The PDK used here is IHP SG13G2 with a modified .lib file: the timing, capacitance and power values were changed, while the .lef, .gds and wire RC files are unchanged. All results below are for the modified .lib, and differ from what the original PDK gives.

**src/rtl/regfile_pkg.sv**
```systemverilog
// Shared register-file definitions: write-mode encodings and default sizing
// used by decode, ALU and the register file itself.
package regfile_pkg;

  localparam logic [1:0] WR_NONE = 2'b00;
  localparam logic [1:0] WR_GEN  = 2'b01;
  localparam logic [1:0] WR_R0   = 2'b10;
  localparam logic [1:0] WR_BOTH = 2'b11;

  localparam int DEF_DATA_W   = 16;
  localparam int DEF_NUM_REGS = 16;

  function automatic logic mode_gen(input logic [1:0] m);
    return (m == WR_GEN) || (m == WR_BOTH);
  endfunction

  function automatic logic mode_r0(input logic [1:0] m);
    return (m == WR_R0) || (m == WR_BOTH);
  endfunction

endpackage

```
**src/rtl/regfile_scoreboard.sv**
```systemverilog
// Per-register busy bits for outstanding multi-cycle results.
// A reserve beats a same-cycle write to the same register.
module regfile_scoreboard
  import regfile_pkg::*;
#(
  parameter int NUM_REGS = DEF_NUM_REGS,
  parameter bit BYPASS   = 1'b1,
  parameter int ADDR_W   = $clog2(NUM_REGS)
) (
  input  logic                clk,
  input  logic                reset,
  input  logic                set_en_i,
  input  logic [ADDR_W-1:0]   set_addr_i,
  input  logic [NUM_REGS-1:0] clr_i,
  input  logic [ADDR_W-1:0]   rd1_addr_i,
  input  logic                rd1_ok_i,
  input  logic [ADDR_W-1:0]   rd2_addr_i,
  input  logic                rd2_ok_i,
  output logic                busy1_o,
  output logic                busy2_o
);

  logic [NUM_REGS-1:0] busy_q;
  logic [NUM_REGS-1:0] busy_d;
  logic [NUM_REGS-1:0] set_vec;

  always_comb begin
    for (int i = 0; i < NUM_REGS; i++) begin
      set_vec[i] = set_en_i && (set_addr_i == ADDR_W'(i));
    end
    busy_d = set_vec | (busy_q & ~clr_i);
  end

  always_ff @(posedge clk or posedge reset) begin
    if (reset) begin
      busy_q <= '0;
    end else begin
      busy_q <= busy_d;
    end
  end

  // A register being written right now is already resolved when bypassing.
  always_comb begin
    busy1_o = 1'b0;
    busy2_o = 1'b0;
    if (rd1_ok_i) begin
      busy1_o = busy_q[rd1_addr_i] & ~(BYPASS & clr_i[rd1_addr_i]);
    end
    if (rd2_ok_i) begin
      busy2_o = busy_q[rd2_addr_i] & ~(BYPASS & clr_i[rd2_addr_i]);
    end
  end

endmodule

```
**src/rtl/register_file_param.sv**
```systemverilog
// Parametrised GPR file: two read ports, r0 port, general + r0 write,
// optional same-cycle bypass and a busy scoreboard for decode stalls.
module register_file_param
  import regfile_pkg::*;
#(
  parameter int                DATA_W    = DEF_DATA_W,
  parameter int                NUM_REGS  = DEF_NUM_REGS,
  parameter bit                BYPASS    = 1'b1,
  parameter logic [DATA_W-1:0] RESET_VAL = '0,
  localparam int               ADDR_W    = $clog2(NUM_REGS)
) (
  input  logic              clk,
  input  logic              reset,
  input  logic [1:0]        registerWrite,
  input  logic [ADDR_W-1:0] regWriteLocal,
  input  logic [DATA_W-1:0] dataWrite,
  input  logic [DATA_W-1:0] r0Write,
  input  logic [ADDR_W-1:0] registerRead1,
  input  logic [ADDR_W-1:0] registerRead2,
  input  logic              reserveEn,
  input  logic [ADDR_W-1:0] reserveReg,
  output logic [DATA_W-1:0] dataRead1,
  output logic [DATA_W-1:0] dataRead2,
  output logic [DATA_W-1:0] r0Read,
  output logic              busy1,
  output logic              busy2
);

  logic [DATA_W-1:0]   regs_q [NUM_REGS];
  logic [DATA_W-1:0]   regs_d [NUM_REGS];
  logic [NUM_REGS-1:0] wr_vec;
  logic                wr_any;
  logic                gen_we;
  logic                r0_we;
  logic                rng1;
  logic                rng2;

  // Writes are squashed during reset so bypass never leaks them out.
  assign wr_any = (registerWrite != WR_NONE) && !reset;
  assign gen_we = wr_any && mode_gen(registerWrite);
  assign r0_we  = wr_any && mode_r0(registerWrite);

  generate
    if (NUM_REGS == (1 << ADDR_W)) begin : g_pow2
      assign rng1 = 1'b1;
      assign rng2 = 1'b1;
    end else begin : g_npow2
      assign rng1 = registerRead1 < ADDR_W'(NUM_REGS);
      assign rng2 = registerRead2 < ADDR_W'(NUM_REGS);
    end
  endgenerate

  // r0 port is applied last so it wins a general write to address 0.
  always_comb begin
    for (int i = 0; i < NUM_REGS; i++) begin
      wr_vec[i] = 1'b0;
      regs_d[i] = regs_q[i];
      if (gen_we && (regWriteLocal == ADDR_W'(i))) begin
        wr_vec[i] = 1'b1;
        regs_d[i] = dataWrite;
      end
      if (r0_we && (i == 0)) begin
        wr_vec[i] = 1'b1;
        regs_d[i] = r0Write;
      end
    end
  end

  always_ff @(posedge clk or posedge reset) begin
    if (reset) begin
      for (int i = 0; i < NUM_REGS; i++) begin
        regs_q[i] <= RESET_VAL;
      end
    end else begin
      for (int i = 0; i < NUM_REGS; i++) begin
        regs_q[i] <= regs_d[i];
      end
    end
  end

  always_comb begin
    dataRead1 = '0;
    dataRead2 = '0;
    if (rng1) begin
      dataRead1 = BYPASS ? regs_d[registerRead1] : regs_q[registerRead1];
    end
    if (rng2) begin
      dataRead2 = BYPASS ? regs_d[registerRead2] : regs_q[registerRead2];
    end
    r0Read = BYPASS ? regs_d[0] : regs_q[0];
  end

  regfile_scoreboard #(
    .NUM_REGS (NUM_REGS),
    .BYPASS   (BYPASS),
    .ADDR_W   (ADDR_W)
  ) u_sb (
    .clk        (clk),
    .reset      (reset),
    .set_en_i   (reserveEn),
    .set_addr_i (reserveReg),
    .clr_i      (wr_vec),
    .rd1_addr_i (registerRead1),
    .rd1_ok_i   (rng1),
    .rd2_addr_i (registerRead2),
    .rd2_ok_i   (rng2),
    .busy1_o    (busy1),
    .busy2_o    (busy2)
  );

endmodule

```
**config.mk**
```make
export PLATFORM = ihp-sg13g2
export DESIGN_NAME = register_file_param
export DESIGN_NICKNAME = d
export VERILOG_FILES = /design/src/rtl/regfile_pkg.sv /design/src/rtl/regfile_scoreboard.sv /design/src/rtl/register_file_param.sv
export SDC_FILE = /design/constraint.sdc
export NUM_CORES = 1
export LEC_CHECK = 0
export ABC_AREA = 1
export BUFFER_PORTS_ARGS = -buffer_cell sg13g2_buf_2
export CELL_PAD_IN_SITES_DETAIL_PLACEMENT = 1
export CELL_PAD_IN_SITES_GLOBAL_PLACEMENT = 1
export CORE_MARGIN = 24
export CORE_UTILIZATION = 48
export DETAILED_ROUTE_END_ITERATION = 8
export LIB_FILES = /design/modified/sg13g2_stdcell_typ_1p20V_25C.lib
export PLACE_DENSITY = 0.93
export SYNTH_ARGS = -nofsm -noshare
export SYNTH_HDL_FRONTEND = slang
export SYNTH_SLANG_ARGS = --single-unit
```
**constraint.sdc**
```tcl
create_clock -name clk -period 3.2 [get_ports clk]
set_input_delay 0.32 -clock clk [delete_from_list [all_inputs] [get_ports clk]]
set_output_delay 0.32 -clock clk [all_outputs]
set_load 0.01 [all_outputs]
```
**ihp-sg13g2_excerpts/config.mk**
```make
# Excerpt of ihp-sg13g2/config.mk
# A value set with ?= is a default, which the design's own settings replace.
export DONT_USE_CELLS += \
sg13g2_lgcp_1 \
sg13g2_sighold \
sg13g2_slgcp_1 \
sg13g2_dfrbp_2
export CORE_MARGIN ?= 17.5
export PLACE_DENSITY ?= 0.65
export MIN_ROUTING_LAYER    ?= Metal2
export MAX_ROUTING_LAYER    ?= Metal5
```
**ihp-sg13g2_excerpts/tech.lef**
```lef
# Excerpt of ihp-sg13g2/lef/sg13g2_tech.lef
LAYER Metal1
  TYPE ROUTING ;
  DIRECTION HORIZONTAL ;
  PITCH 0.42 ;
  WIDTH 0.16 ;
END Metal1
LAYER Metal2
  TYPE ROUTING ;
  DIRECTION VERTICAL ;
  PITCH 0.48 ;
  WIDTH 0.20 ;
END Metal2
LAYER Metal3
  TYPE ROUTING ;
  DIRECTION HORIZONTAL ;
  PITCH 0.42 ;
  WIDTH 0.20 ;
END Metal3
LAYER Metal4
  TYPE ROUTING ;
  DIRECTION VERTICAL ;
  PITCH 0.48 ;
  WIDTH 0.20 ;
END Metal4
LAYER Metal5
  TYPE ROUTING ;
  DIRECTION HORIZONTAL ;
  PITCH 0.42 ;
  WIDTH 0.20 ;
END Metal5
# Excerpt of ihp-sg13g2/lef/sg13g2_stdcell.lef
SITE CoreSite
  CLASS CORE ;
  SIZE 0.48 BY 3.78 ;
END CoreSite
```
**ihp-sg13g2_excerpts/setRC.tcl**
```tcl
# Excerpt of ihp-sg13g2/setRC.tcl
# Resistance in kohm and capacitance in pF, per um of wire. Final timing uses extracted values instead.
set_layer_rc -layer Metal2 -resistance 2.53519E-03 -capacitance 1.69121E-04
set_layer_rc -layer Metal3 -resistance 1.54329E-03 -capacitance 1.82832E-04
set_layer_rc -layer Metal4 -resistance 6.31424E-04 -capacitance 1.66454E-04
set_layer_rc -layer Metal5 -resistance 6.84051E-04 -capacitance 8.57431E-05
set_wire_rc -signal -resistance 2.07259E-03 -capacitance 1.73072E-04
set_wire_rc -clock -resistance 2.48603E-03 -capacitance 1.44812E-04
```
**ihp-sg13g2_excerpts/modified/cells.lib**
```liberty
/* modified .lib: these are not the original PDK's values */
/* Excerpt of the modified library that the flow read. Cells: for some kinds of gate, the type with
   the most total area after synthesis (run 1). It also covers part of the worst setup path after
   synthesis (run 1). Delay tables are given for some arcs of that path, cut to the rows and columns
   near its slews and loads. The other tables are samples, cut to their first index points.
   Everything else is left out. */
/* /design/modified/sg13g2_stdcell_typ_1p20V_25C.lib (modified) */
library (sg13g2_stdcell_typ_1p20V_25C) {
  delay_model : table_lookup;
  capacitive_load_unit (1,pf);
  leakage_power_unit : "1pW";
  time_unit : "1ns";
  voltage_unit : "1V";
  nom_voltage : 1.2;
  power_lut_template (POWER_7x7ds1) {
    variable_1 : input_transition_time;
    variable_2 : total_output_net_capacitance;
  }
  lu_table_template (TIMING_DELAY_7x7ds1) {
    variable_1 : input_net_transition;
    variable_2 : total_output_net_capacitance;
  }
  power_lut_template (passive_POWER_7x1ds1) {
    variable_1 : input_transition_time;
  }
  cell (sg13g2_a21oi_1) {
    area : 9.072;
    cell_leakage_power : 85.8578;
    pin (Y) {
      direction : "output";
      function : "!((A1*A2)+B1)";
      timing () {
        related_pin : "A1";
        timing_sense : negative_unate;
        timing_type : combinational;
        cell_rise (TIMING_DELAY_7x7ds1) {
          index_1 ("0.0186, 0.0966, 0.174");
          index_2 ("0.001, 0.0234, 0.039");
          values ( \
            "0.0637979, 0.243036, 0.365481", \
            "0.098801, 0.28718, 0.410202", \
            "0.117962, 0.324295, 0.448882" \
          );
        }
      }
    }
    pin (A1) {
      direction : "input";
      capacitance : 0.00415921;
      rise_capacitance : 0.00412057;
      fall_capacitance : 0.00419785;
    }
    pin (A2) {
      direction : "input";
      capacitance : 0.0042083;
      rise_capacitance : 0.00427223;
      fall_capacitance : 0.00414436;
    }
    pin (B1) {
      direction : "input";
      capacitance : 0.00397204;
      rise_capacitance : 0.00406934;
      fall_capacitance : 0.00387475;
    }
  }
  cell (sg13g2_and2_1) {
    area : 9.072;
    cell_leakage_power : 101.831;
    pin (X) {
      direction : "output";
      function : "(A*B)";
      timing () {
        related_pin : "A";
        timing_sense : positive_unate;
        timing_type : combinational;
        cell_rise (TIMING_DELAY_7x7ds1) {
          index_1 ("0.0186, 0.0966, 0.174");
          index_2 ("0.001, 0.0234");
          values ( \
            "0.0649715, 0.13238", \
            "0.0965175, 0.16488", \
            "0.117219, 0.186391" \
          );
        }
      }
    }
    pin (A) {
      direction : "input";
      capacitance : 0.00292394;
      rise_capacitance : 0.00292603;
      fall_capacitance : 0.00292185;
    }
    pin (B) {
      direction : "input";
      capacitance : 0.00291654;
      rise_capacitance : 0.00297792;
      fall_capacitance : 0.00285515;
    }
  }
  cell (sg13g2_buf_1) {
    area : 7.2576;
    cell_leakage_power : 82.7377;
    pin (X) {
      direction : "output";
      function : "A";
      internal_power () {
        related_pin : "A";
        rise_power (POWER_7x7ds1) {
          index_1 ("0.0186, 0.0966, 0.174");
          index_2 ("0.001, 0.0234");
          values ( \
            "0.00365723, 0.00391963", \
            "0.00348355, 0.00369863", \
            "0.00350787, 0.00366564" \
          );
        }
      }
    }
    pin (A) {
      direction : "input";
      capacitance : 0.00264817;
      rise_capacitance : 0.00268249;
      fall_capacitance : 0.00261384;
    }
  }
  cell (sg13g2_buf_4) {
    area : 14.5152;
    pin (X) {
      direction : "output";
      function : "A";
      timing () {
        related_pin : "A";
        timing_sense : positive_unate;
        timing_type : combinational;
        cell_rise (TIMING_DELAY_7x7ds1) {
          index_1 ("0.0966, 0.174");
          index_2 ("0.001, 0.0936");
          values ( \
            "0.104683, 0.176099", \
            "0.132124, 0.205841" \
          );
        }
      }
    }
    pin (A) {
      direction : "input";
      capacitance : 0.00433152;
      rise_capacitance : 0.00451526;
      fall_capacitance : 0.00414778;
    }
  }
  cell (sg13g2_dfrbpq_1) {
    area : 48.9888;
    cell_leakage_power : 306.31;
    pin (Q) {
      direction : "output";
      function : "IQ";
      timing () {
        related_pin : "CLK";
        timing_sense : non_unate;
        timing_type : rising_edge;
        cell_rise (TIMING_DELAY_7x7ds1) {
          index_1 ("0.0186, 0.0966, 0.174");
          index_2 ("0.001, 0.0234, 0.039");
          values ( \
            "0.153186, 0.217125, 0.259575", \
            "0.190005, 0.254508, 0.297071", \
            "0.215161, 0.279545, 0.322098" \
          );
        }
      }
    }
    pin (CLK) {
      direction : "input";
      capacitance : 0.00274198;
      rise_capacitance : 0.00293966;
      fall_capacitance : 0.00251136;
      internal_power () {
        rise_power (passive_POWER_7x1ds1) {
          index_1 ("0.0186, 0.0966");
          values ( \
            "0.00762229, 0.00735574" \
          );
        }
      }
    }
    pin (D) {
      direction : "input";
      capacitance : 0.00140542;
      rise_capacitance : 0.00139543;
      fall_capacitance : 0.00141542;
    }
    pin (RESET_B) {
      direction : "input";
      capacitance : 0.00503579;
      rise_capacitance : 0.00504562;
      fall_capacitance : 0.0050276;
    }
    ff (IQ,IQN) {
      clear : "RESET_B'";
      clocked_on : "CLK";
      next_state : "D";
    }
  }
  cell (sg13g2_inv_1) {
    area : 5.4432;
    cell_leakage_power : 50.4026;
    pin (Y) {
      direction : "output";
      function : "!(A)";
    }
    pin (A) {
      direction : "input";
      capacitance : 0.00378503;
      rise_capacitance : 0.00385334;
      fall_capacitance : 0.00371674;
    }
  }
  cell (sg13g2_inv_8) {
    area : 18.144;
    pin (Y) {
      direction : "output";
      function : "!(A)";
      timing () {
        related_pin : "A";
        timing_sense : negative_unate;
        timing_type : combinational;
        cell_rise (TIMING_DELAY_7x7ds1) {
          index_1 ("0.0186, 0.0966");
          index_2 ("0.5184, 0.864, 1.44");
          values ( \
            "0.193872, 0.310218, 0.504443", \
            "0.237008, 0.353436, 0.548422" \
          );
        }
      }
    }
    pin (A) {
      direction : "input";
      capacitance : 0.0296349;
      rise_capacitance : 0.0301648;
      fall_capacitance : 0.0291051;
    }
  }
  cell (sg13g2_nand2_1) {
    area : 7.2576;
    pin (Y) {
      direction : "output";
      function : "!(A*B)";
      timing () {
        related_pin : "A";
        timing_sense : negative_unate;
        timing_type : combinational;
        cell_rise (TIMING_DELAY_7x7ds1) {
          index_1 ("0.0186, 0.0966");
          index_2 ("0.001, 0.0234");
          values ( \
            "0.0279431, 0.106838", \
            "0.0537579, 0.159301" \
          );
        }
      }
      timing () {
        related_pin : "B";
        timing_sense : negative_unate;
        timing_type : combinational;
        cell_rise (TIMING_DELAY_7x7ds1) {
          index_1 ("0.0186, 0.0966, 0.174");
          index_2 ("0.001, 0.0234, 0.039");
          values ( \
            "0.0325693, 0.110992, 0.164249", \
            "0.064251, 0.164172, 0.218956", \
            "0.0811036, 0.206763, 0.267467" \
          );
        }
      }
    }
    pin (A) {
      direction : "input";
      capacitance : 0.00328996;
      rise_capacitance : 0.00333751;
      fall_capacitance : 0.00324241;
    }
    pin (B) {
      direction : "input";
      capacitance : 0.00339506;
      rise_capacitance : 0.00352947;
      fall_capacitance : 0.00326063;
    }
  }
  cell (sg13g2_nand3_1) {
    area : 9.072;
    cell_leakage_power : 55.7983;
    pin (Y) {
      direction : "output";
      function : "!(A*B*C)";
      internal_power () {
        related_pin : "C";
        rise_power (POWER_7x7ds1) {
          index_1 ("0.0186, 0.0966, 0.174");
          index_2 ("0.001, 0.0234, 0.039");
          values ( \
            "0.00179284, 0.00180193, 0.00177173", \
            "0.001631, 0.0017206, 0.00171618", \
            "0.00167665, 0.0016776, 0.00170183" \
          );
        }
      }
    }
    pin (A) {
      direction : "input";
      capacitance : 0.00328294;
      rise_capacitance : 0.00332394;
      fall_capacitance : 0.00324193;
    }
    pin (B) {
      direction : "input";
      capacitance : 0.00343082;
      rise_capacitance : 0.003551;
      fall_capacitance : 0.00331064;
    }
    pin (C) {
      direction : "input";
      capacitance : 0.00339625;
      rise_capacitance : 0.00353428;
      fall_capacitance : 0.00325822;
    }
  }
  cell (sg13g2_nor2_2) {
    area : 10.8864;
    cell_leakage_power : 194.057;
    pin (Y) {
      direction : "output";
      function : "!(A+B)";
      timing () {
        related_pin : "B";
        timing_sense : negative_unate;
        timing_type : combinational;
        cell_rise (TIMING_DELAY_7x7ds1) {
          index_1 ("0.174, 0.3294");
          index_2 ("0.001, 0.0234");
          values ( \
            "0.0894902, 0.232723", \
            "0.110581, 0.295196" \
          );
        }
      }
    }
    pin (A) {
      direction : "input";
      capacitance : 0.00586135;
      rise_capacitance : 0.00581518;
      fall_capacitance : 0.00590753;
    }
    pin (B) {
      direction : "input";
      capacitance : 0.00566036;
      rise_capacitance : 0.00580863;
      fall_capacitance : 0.00551209;
    }
  }
  cell (sg13g2_o21ai_1) {
    area : 9.072;
    cell_leakage_power : 115.242;
    pin (Y) {
      direction : "output";
      function : "!((A1+A2)*B1)";
      timing () {
        related_pin : "A1";
        timing_sense : negative_unate;
        timing_type : combinational;
        cell_rise (TIMING_DELAY_7x7ds1) {
          index_1 ("0.0186, 0.0966");
          index_2 ("0.001, 0.0234, 0.039");
          values ( \
            "0.106946, 0.357803, 0.529574", \
            "0.152557, 0.409651, 0.581875" \
          );
        }
      }
    }
    pin (A1) {
      direction : "input";
      capacitance : 0.00354013;
      rise_capacitance : 0.00363739;
      fall_capacitance : 0.00344287;
    }
    pin (A2) {
      direction : "input";
      capacitance : 0.00350763;
      rise_capacitance : 0.00370392;
      fall_capacitance : 0.00331134;
    }
    pin (B1) {
      direction : "input";
      capacitance : 0.00337011;
      rise_capacitance : 0.0034646;
      fall_capacitance : 0.00327562;
    }
  }
}
```
Results with the modified .lib:
# Use of the excerpt's cells after synthesis (run 1)
synth_cell_usage:
  columns: ["cell_type", "count", "area_um2"]
  rows:
  - ["dfrbpq_1", 272, 13325.0]
  - ["nand3_1", 958, 8691.0]
  - ["nand2_1", 645, 4681.2]
  - ["buf_1", 127, 921.7]
  - ["and2_1", 90, 816.5]
  - ["buf_4", 47, 682.2]
  - ["o21ai_1", 28, 254.0]
  - ["a21oi_1", 27, 244.9]
  - ["inv_1", 34, 185.1]
  - ["nor2_2", 6, 65.3]
  - ["inv_8", 1, 18.1]
  - ["other types (11)", 384, 4430.8]
  - ["all cells", 2619, 34315.7]

# Cell delays on the worst setup path before layout (run 1)
# Ideal clock, no wire load.
synth_path_start:
  kind: "in2out"
  input_arrival_ns: 0.3200
synth_path_arcs:
  columns: ["cell_type", "arc", "edge_in_out", "input_transition_ns", "load_pF", "arc_delay_ns"]
  rows:
  - ["inv_8", "A -> Y", "fall -> rise", 0.0000, 1.3856, 0.4756]
  - ["nand3_1", "A -> Y", "rise -> fall", 0.6839, 0.0110, 0.3240]
  - ["nor2_2", "B -> Y", "fall -> rise", 0.2652, 0.0045, 0.1282]
  - ["buf_4", "A -> X", "rise -> rise", 0.1085, 0.0368, 0.1366]
  - ["buf_16", "A -> X", "rise -> rise", 0.0520, 0.1148, 0.0882]
  - ["buf_16", "A -> X", "rise -> rise", 0.0403, 0.0332, 0.0678]
  - ["nand3_1", "A -> Y", "rise -> fall", 0.0216, 0.0099, 0.1219]
  - ["nand3_1", "B -> Y", "fall -> rise", 0.1335, 0.0036, 0.0915]
  - ["nand3_1", "B -> Y", "rise -> fall", 0.0661, 0.0063, 0.1257]
  - ["nand2_2", "A -> Y", "fall -> rise", 0.1015, 0.0065, 0.0622]
  - ["nand2_2", "A -> Y", "rise -> fall", 0.0520, 0.0033, 0.0518]
  - ["nand2_1", "B -> Y", "fall -> rise", 0.0357, 0.0065, 0.0598]
  - ["nand2_2", "A -> Y", "rise -> fall", 0.0524, 0.0032, 0.0519]
  - ["nand2_1", "A -> Y", "fall -> rise", 0.0357, 0.0100, 0.0677]
synth_capture:
  arrival_ns: 2.1728
  required_time_ns: 2.8800
  path_slack_ns: 0.7072

Results with the modified .lib:
==> flow_summary.toml, run 1 <==
[critical_path]
startpoint_type = "primary input"
cp.required_ps = 2880
cp.arrival_ps = 2810
worst-path-max-fanout = 8
end_kind = "output port"
worstSetupPathType = "primary input to output port"

[synth]
synth_compound_area_share_pct = 1.45
ys_types = 22
syn_inst = 2619
netlist_area_um2 = 34300
synth_comb_area_leader = "simple AND/OR/NAND/NOR gates"
syn_avg_cell_area_um2 = 13.1
synth_xor_area_share_pct = 0
ys_seq_elements = 272
yosysWarnings = 1
syn_nets = 2672
synthSimpleGateAreaFrac_pct = 50.0
ys_seq_area_share_pct = 38.8
synth_mux_area_share_pct = 0

[sta]
finalHoldViolCount = 0
finalSetupTns_ps = 0
fin_crit_sh_pct = 97.9
drv_slew = 0
finalClockSkew_ps = 0
period_minus_slack_ps = 3130
setup_viol = 0
worst_slew_pin_slew_ps = 562
relSlewSlack_pct = 77.6
max_freq_ghz = 0.319
drv_fanout = 0

[cts]
cts_tree = "done"
cts_inserted_buffers = 43
cts_buffer_depth = 3
cts_max_level = 3
insertion_delay_ps = 310
cts_hold_buffers = 0
path_clk_slew_ps = 30
cts.sinks = 272
clock-root-buffer = "buf_8"

[pwr]
cellPowerDensity_nw_per_um2 = 224
ir_drop_mv = 5.41
p_leak_uw = 1.38

[detailed_routing]
drt-total-wl_mm = 124
wl_per_cell_um = 42.9
routed-wl-metal3_mm = 49.3
vias_per_cell = 7.96
wl_metal2_mm = 53.7
drt_iter0_drc = 2412
ant_nets = 0
dr.pass1.iters = 5
vias = 22967
drc = 0
metal4_length_mm = 20.1

[job]
maxCapViolations = 0

[finish]
diodes = 0
layout_common_cells = "nand3_1 (958), nand2_1 (643), buf_1 (354), dfrbpq_1 (272), nand2_2 (131)"
layout_commonest_cell = "nand3_1"
nets = 2936
final_area_um2 = 37200
area_growth_pct = 8.31
stdcell_count = 2887
drive_gt1_share_pct = 11.4

[place]
place_area_um2 = 35100
hpwl_mm = 87.5
place_inst = 2830
gp_congestion = 0.560
portBuffers = 102

[hold_path]
min_path_type = "primary input to asynchronous set/reset pin"

[outcome]
status = "finished, final reports clean"

[global_routing]
grt_pass1_wl_mm = 176
overflow = 0
antenna_found_initial = 0
grt_usage_pct = 15.5
grt_start_max_net_pins = 9
first_global_vias = 21684

[floorplanning]
fp.dieH_um = 315
die_area_um2 = 99500
row_count = 70
die_width_um = 315
start_util_pct = 48.5
io_pins = 103
core_um2 = 70700
tap_cells = 0
==> metal layers <==
| layer | track usage (%) | up-vias | share of wire (%) |
|---|---|---|---|
| Metal3 | 22.4 | 2213 | 40 |
| Metal2 | 37.5 | 11074 | 43 |
| Metal4 | 4.08 | 86 | 16 |
| Metal5 | 0.0864 | - | 0.66 |
| Metal1 | - | 9594 | - |
==> path summary, 6_finish.rpt <==
kind | startpoint | to | slack (ps) | cells past startpoint
hold / removal | reset | regs_q[53] | 250 | 2
min in group clk | reserveReg[0] | u_sb.busy_q[13] | 270 | 3
hold reg to reg | regs_q[11] | regs_q[11] | 320 | 2
setup / recovery | reset | dataRead1[2] | 70 | 20
setup reg to reg | regs_q[253] | regs_q[253] | 2420 | 3
max in group asynchronous | reset | regs_q[250] | 1320 | 10
==> cell usage after synthesis (all sizes together) <==
cell | number | area (um^2)
a21oi | 27 | 245
nand2b | 69 | 626
buf | 269 | 3050
nand3 | 958 | 8690
nor2b | 1 | 12.7
inv | 43 | 276
dfrbpq | 272 | 13300
nand4 | 75 | 816
and3 | 1 | 12.7
nand2 | 774 | 6090
and2 | 90 | 816
nor2 | 12 | 109
o21ai | 28 | 254
==> cells by family (layout without fill, tap and decap cells) <==
group,count (synthesis),in the layout
flip-flops,272,272
AO/OA/AOI/OAI,55,55
AND/OR/NAND/NOR,1980,1980
buffers and inverters,312,580
==> power breakdown <==
| part | switching [uW] | internal [uW] |
|---|---|---|
| registers | 167 | 3740 |
| clock network | 1240 | 1290 |
| logic | 1400 | 471 |
==> worst max-delay path: stages <==
cell     delay [ps]
buf_2            90
inv_8            50
nand2_2          80
nor2b_2         110
buf_1           120
buf_2           160
buf_1           150
nand3_1         110
buf_1           220
buf_1           140
buf_1           180
nand2_1          90
nand2_1         180
nand2_1         120
nand3_1         160
nand2_1         110
nand2_1         110
nand2_1         110
nand2_1          90
buf_2           110
==> per-stage QoR <==
stage                     worst slack (ps)  power, uW  utilization [%]  hold WS [ps]
after detailed placement               183       5620             49.5           314
after floorplan                        707       5030                -           294
after global routing                  -104       8560             52.5           223
final                                 65.7       8320             52.5           246
after global placement                 180       5490             49.5           303
after CTS                             67.5       8150             52.4           221
==> state kept, by name, indices dropped and copies added (netlist names) <==
name         cells
regs_q         256
u_sb.busy_q     16
==> final cells by class <==
class / count / area, um^2
multi-input cells: 2035 / 17700
flip-flops and latches: 272 / 13300
repair buffers: 488 / 3860
inverters: 43 / 276
clock buffers: 49 / 2030
fillers: 5166 / 33600
==> repair_timing <==
action | 4_1_cts | 5_1_grt
setup buffers | 0 | 8
endpoints found under the setup margin | 0 | 21
resized for setup | 0 | 3
(Power assumes the default switching activity.)
==> run 2: changes to the inputs <==
--- a/config.mk
+++ b/config.mk
@@ -11,9 +11,11 @@
 export CELL_PAD_IN_SITES_GLOBAL_PLACEMENT = 1
 export CORE_MARGIN = 24
 export CORE_UTILIZATION = 48
+export CTS_CLUSTER_DIAMETER = 30
 export DETAILED_ROUTE_END_ITERATION = 8
 export LIB_FILES = /design/modified/sg13g2_stdcell_typ_1p20V_25C.lib
 export PLACE_DENSITY = 0.93
+export RECOVER_POWER = 25
 export SYNTH_ARGS = -nofsm -noshare
 export SYNTH_HDL_FRONTEND = slang
 export SYNTH_SLANG_ARGS = --single-unit
Results with the modified .lib:
==> run 2 against run 1 <==
Compared with the run above:
- the flow now finishes with violations (max-fanout violations)
- design area is 11% higher
- first-iteration DRC count is 46% higher
- critical path depth is 5 lower
- largest cell class unchanged
==> flow_summary.toml, run 2 (synthesis gave the netlist of run 1 again) <==
[outcome]
status = "finished, violations left"
violations = "max-fanout violations"

[place]
gp_congestion = 0.560
hpwl_mm = 87.5
portBuffers = 102
pre_cts_ws_ps = 183

[global_routing]
overflow = 0
grt_start_max_net_pins = 17
grt_pass1_wl_mm = 206
grt_usage_pct = 18.6
antenna_found_initial = 0
first_global_vias = 23624

[sta]
drv_fanout = 1
hold_slack_ps = 153
relSlewSlack_pct = 83.7
worst_slew_pin_slew_ps = 409
fin_crit_sh_pct = 98.8
period_minus_slack_ps = 3160
drv_slew = 0
setup_viol = 0
finalHoldViolCount = 0
finalClockSkew_ps = 0
worst_slack_ps = 39.8
max_freq_ghz = 0.316

[finish]
layout_common_cells = "nand3_1 (958), nand2_1 (639), buf_1 (361), dfrbpq_1 (272), buf_2 (155)"
nets = 3011
largest_register_ffs = 256
final_util_pct = 58.2
reg_top3 = "regs_q x256, u_sb.busy_q x16"
drive_gt1_share_pct = 15.6
diodes = 0
n_fill_cell = 4897
layout_commonest_cell = "nand3_1"
area_growth_pct = 19.9
regMostFlops = "regs_q"

[cts]
cts_tree = "done"
cts.sinks = 272
cts_inserted_buffers = 101
path_clk_slew_ps = 20
cts_hold_buffers = 0
clock-root-buffer = "buf_8"
insertion_delay_ps = 410
cts_buffer_depth = 3
cts_max_level = 4

[floorplanning]
start_util_pct = 48.5
fp.dieH_um = 315
row_count = 70
tap_cells = 0
die_area_um2 = 99500
io_pins = 103
die_width_um = 315
core_um2 = 70700

[pwr]
cellPowerDensity_nw_per_um2 = 288
ir_drop_mv = 15.4
p_leak_uw = 1.27

[detailed_routing]
vias_per_cell = 8.39
dr.pass1.iters = 5
drc = 0
wl_per_cell_um = 48.8
ant_nets = 0
drt-total-wl_mm = 148
vias = 25462
drt_iter0_drc = 3518

[critical_path]
startpoint_type = "primary input"
worst-path-max-fanout = 8
end_kind = "output port"
cp.required_ps = 2880
worstSetupPathType = "primary input to output port"
cp.arrival_ps = 2840

[job]
maxCapViolations = 0

[hold_path]
min_path_type = "primary input to asynchronous set/reset pin"
-- run 2: routing by layer --
metal / share of wire, % / vias up / wire (um) / track usage (%)
Metal1: - / 9837 / - / -
Metal2: 41 / 12119 / 61200 / 44.3
Metal3: 36 / 3252 / 53100 / 24.2
Metal4: 22 / 254 / 32100 / 8.74
Metal5: 1.2 / - / 1810 / 0.0449
-- run 2: layout make-up --
cell class	count	area (um^2)	share of cell area (%)
Clock buffer	161	5720	13.9
Multi-Input combinational cell	2035	17700	43.0
Sequential cell	272	13300	32.4
Clock inverter	17	131	0.317
Inverter	43	276	0.670
Timing Repair Buffer	505	4010	9.74
-- run 2: stage by stage --
step	TNS (ps)	instances	power [uW]	cell area (um^2)
2_1_floorplan	0	2619	5030	34300
3_3_place_gp	0	2830	5490	35100
3_5_place_dp	0	2830	5620	35100
4_1_cts	0	3012	11500	40900
5_1_grt	-21.9	3033	12100	41200
6_report	0	3033	11900	41200
-- run 2: worst max-delay path, stage by stage --
cell	delay (ps)
buf_2	90
inv_8	50
nand2_2	70
nor2b_2	140
buf_2	140
buf_1	210
buf_1	270
nand4_1	410
nand3_1	180
nand3_1	170
nand3_1	140
nand3_1	310
buf_1	170
nand2_1	70
buf_2	90
-- run 2: path summary, 6_finish.rpt --
| kind | start | end | slack (ps) | depth (start not counted) |
|---|---|---|---|---|
| min reg2reg | regs_q[11] | regs_q[11] | 330 | 2 |
| max in group asynchronous | reset | regs_q[241] | 1200 | 10 |
| min | reset | regs_q[61] | 150 | 2 |
| min in group clk | reserveReg[0] | u_sb.busy_q[13] | 180 | 3 |
| max reg2reg | regs_q[169] | regs_q[169] | 2370 | 2 |
| max | reset | dataRead1[5] | 40 | 15 |
-- run 2: power by group --
part	internal (uW)	total, uW	switching [uW]
Clock	3580	5860	2280
Sequential	3750	3950	202
Combinational	475	2050	1570
-- run 2: timing repair --
action                                  in CTS  in global routing
setup buffers                                4                 21
gates resized for setup                      2                  8
endpoints found under the setup margin      20                 30
pin swaps                                    1                 10
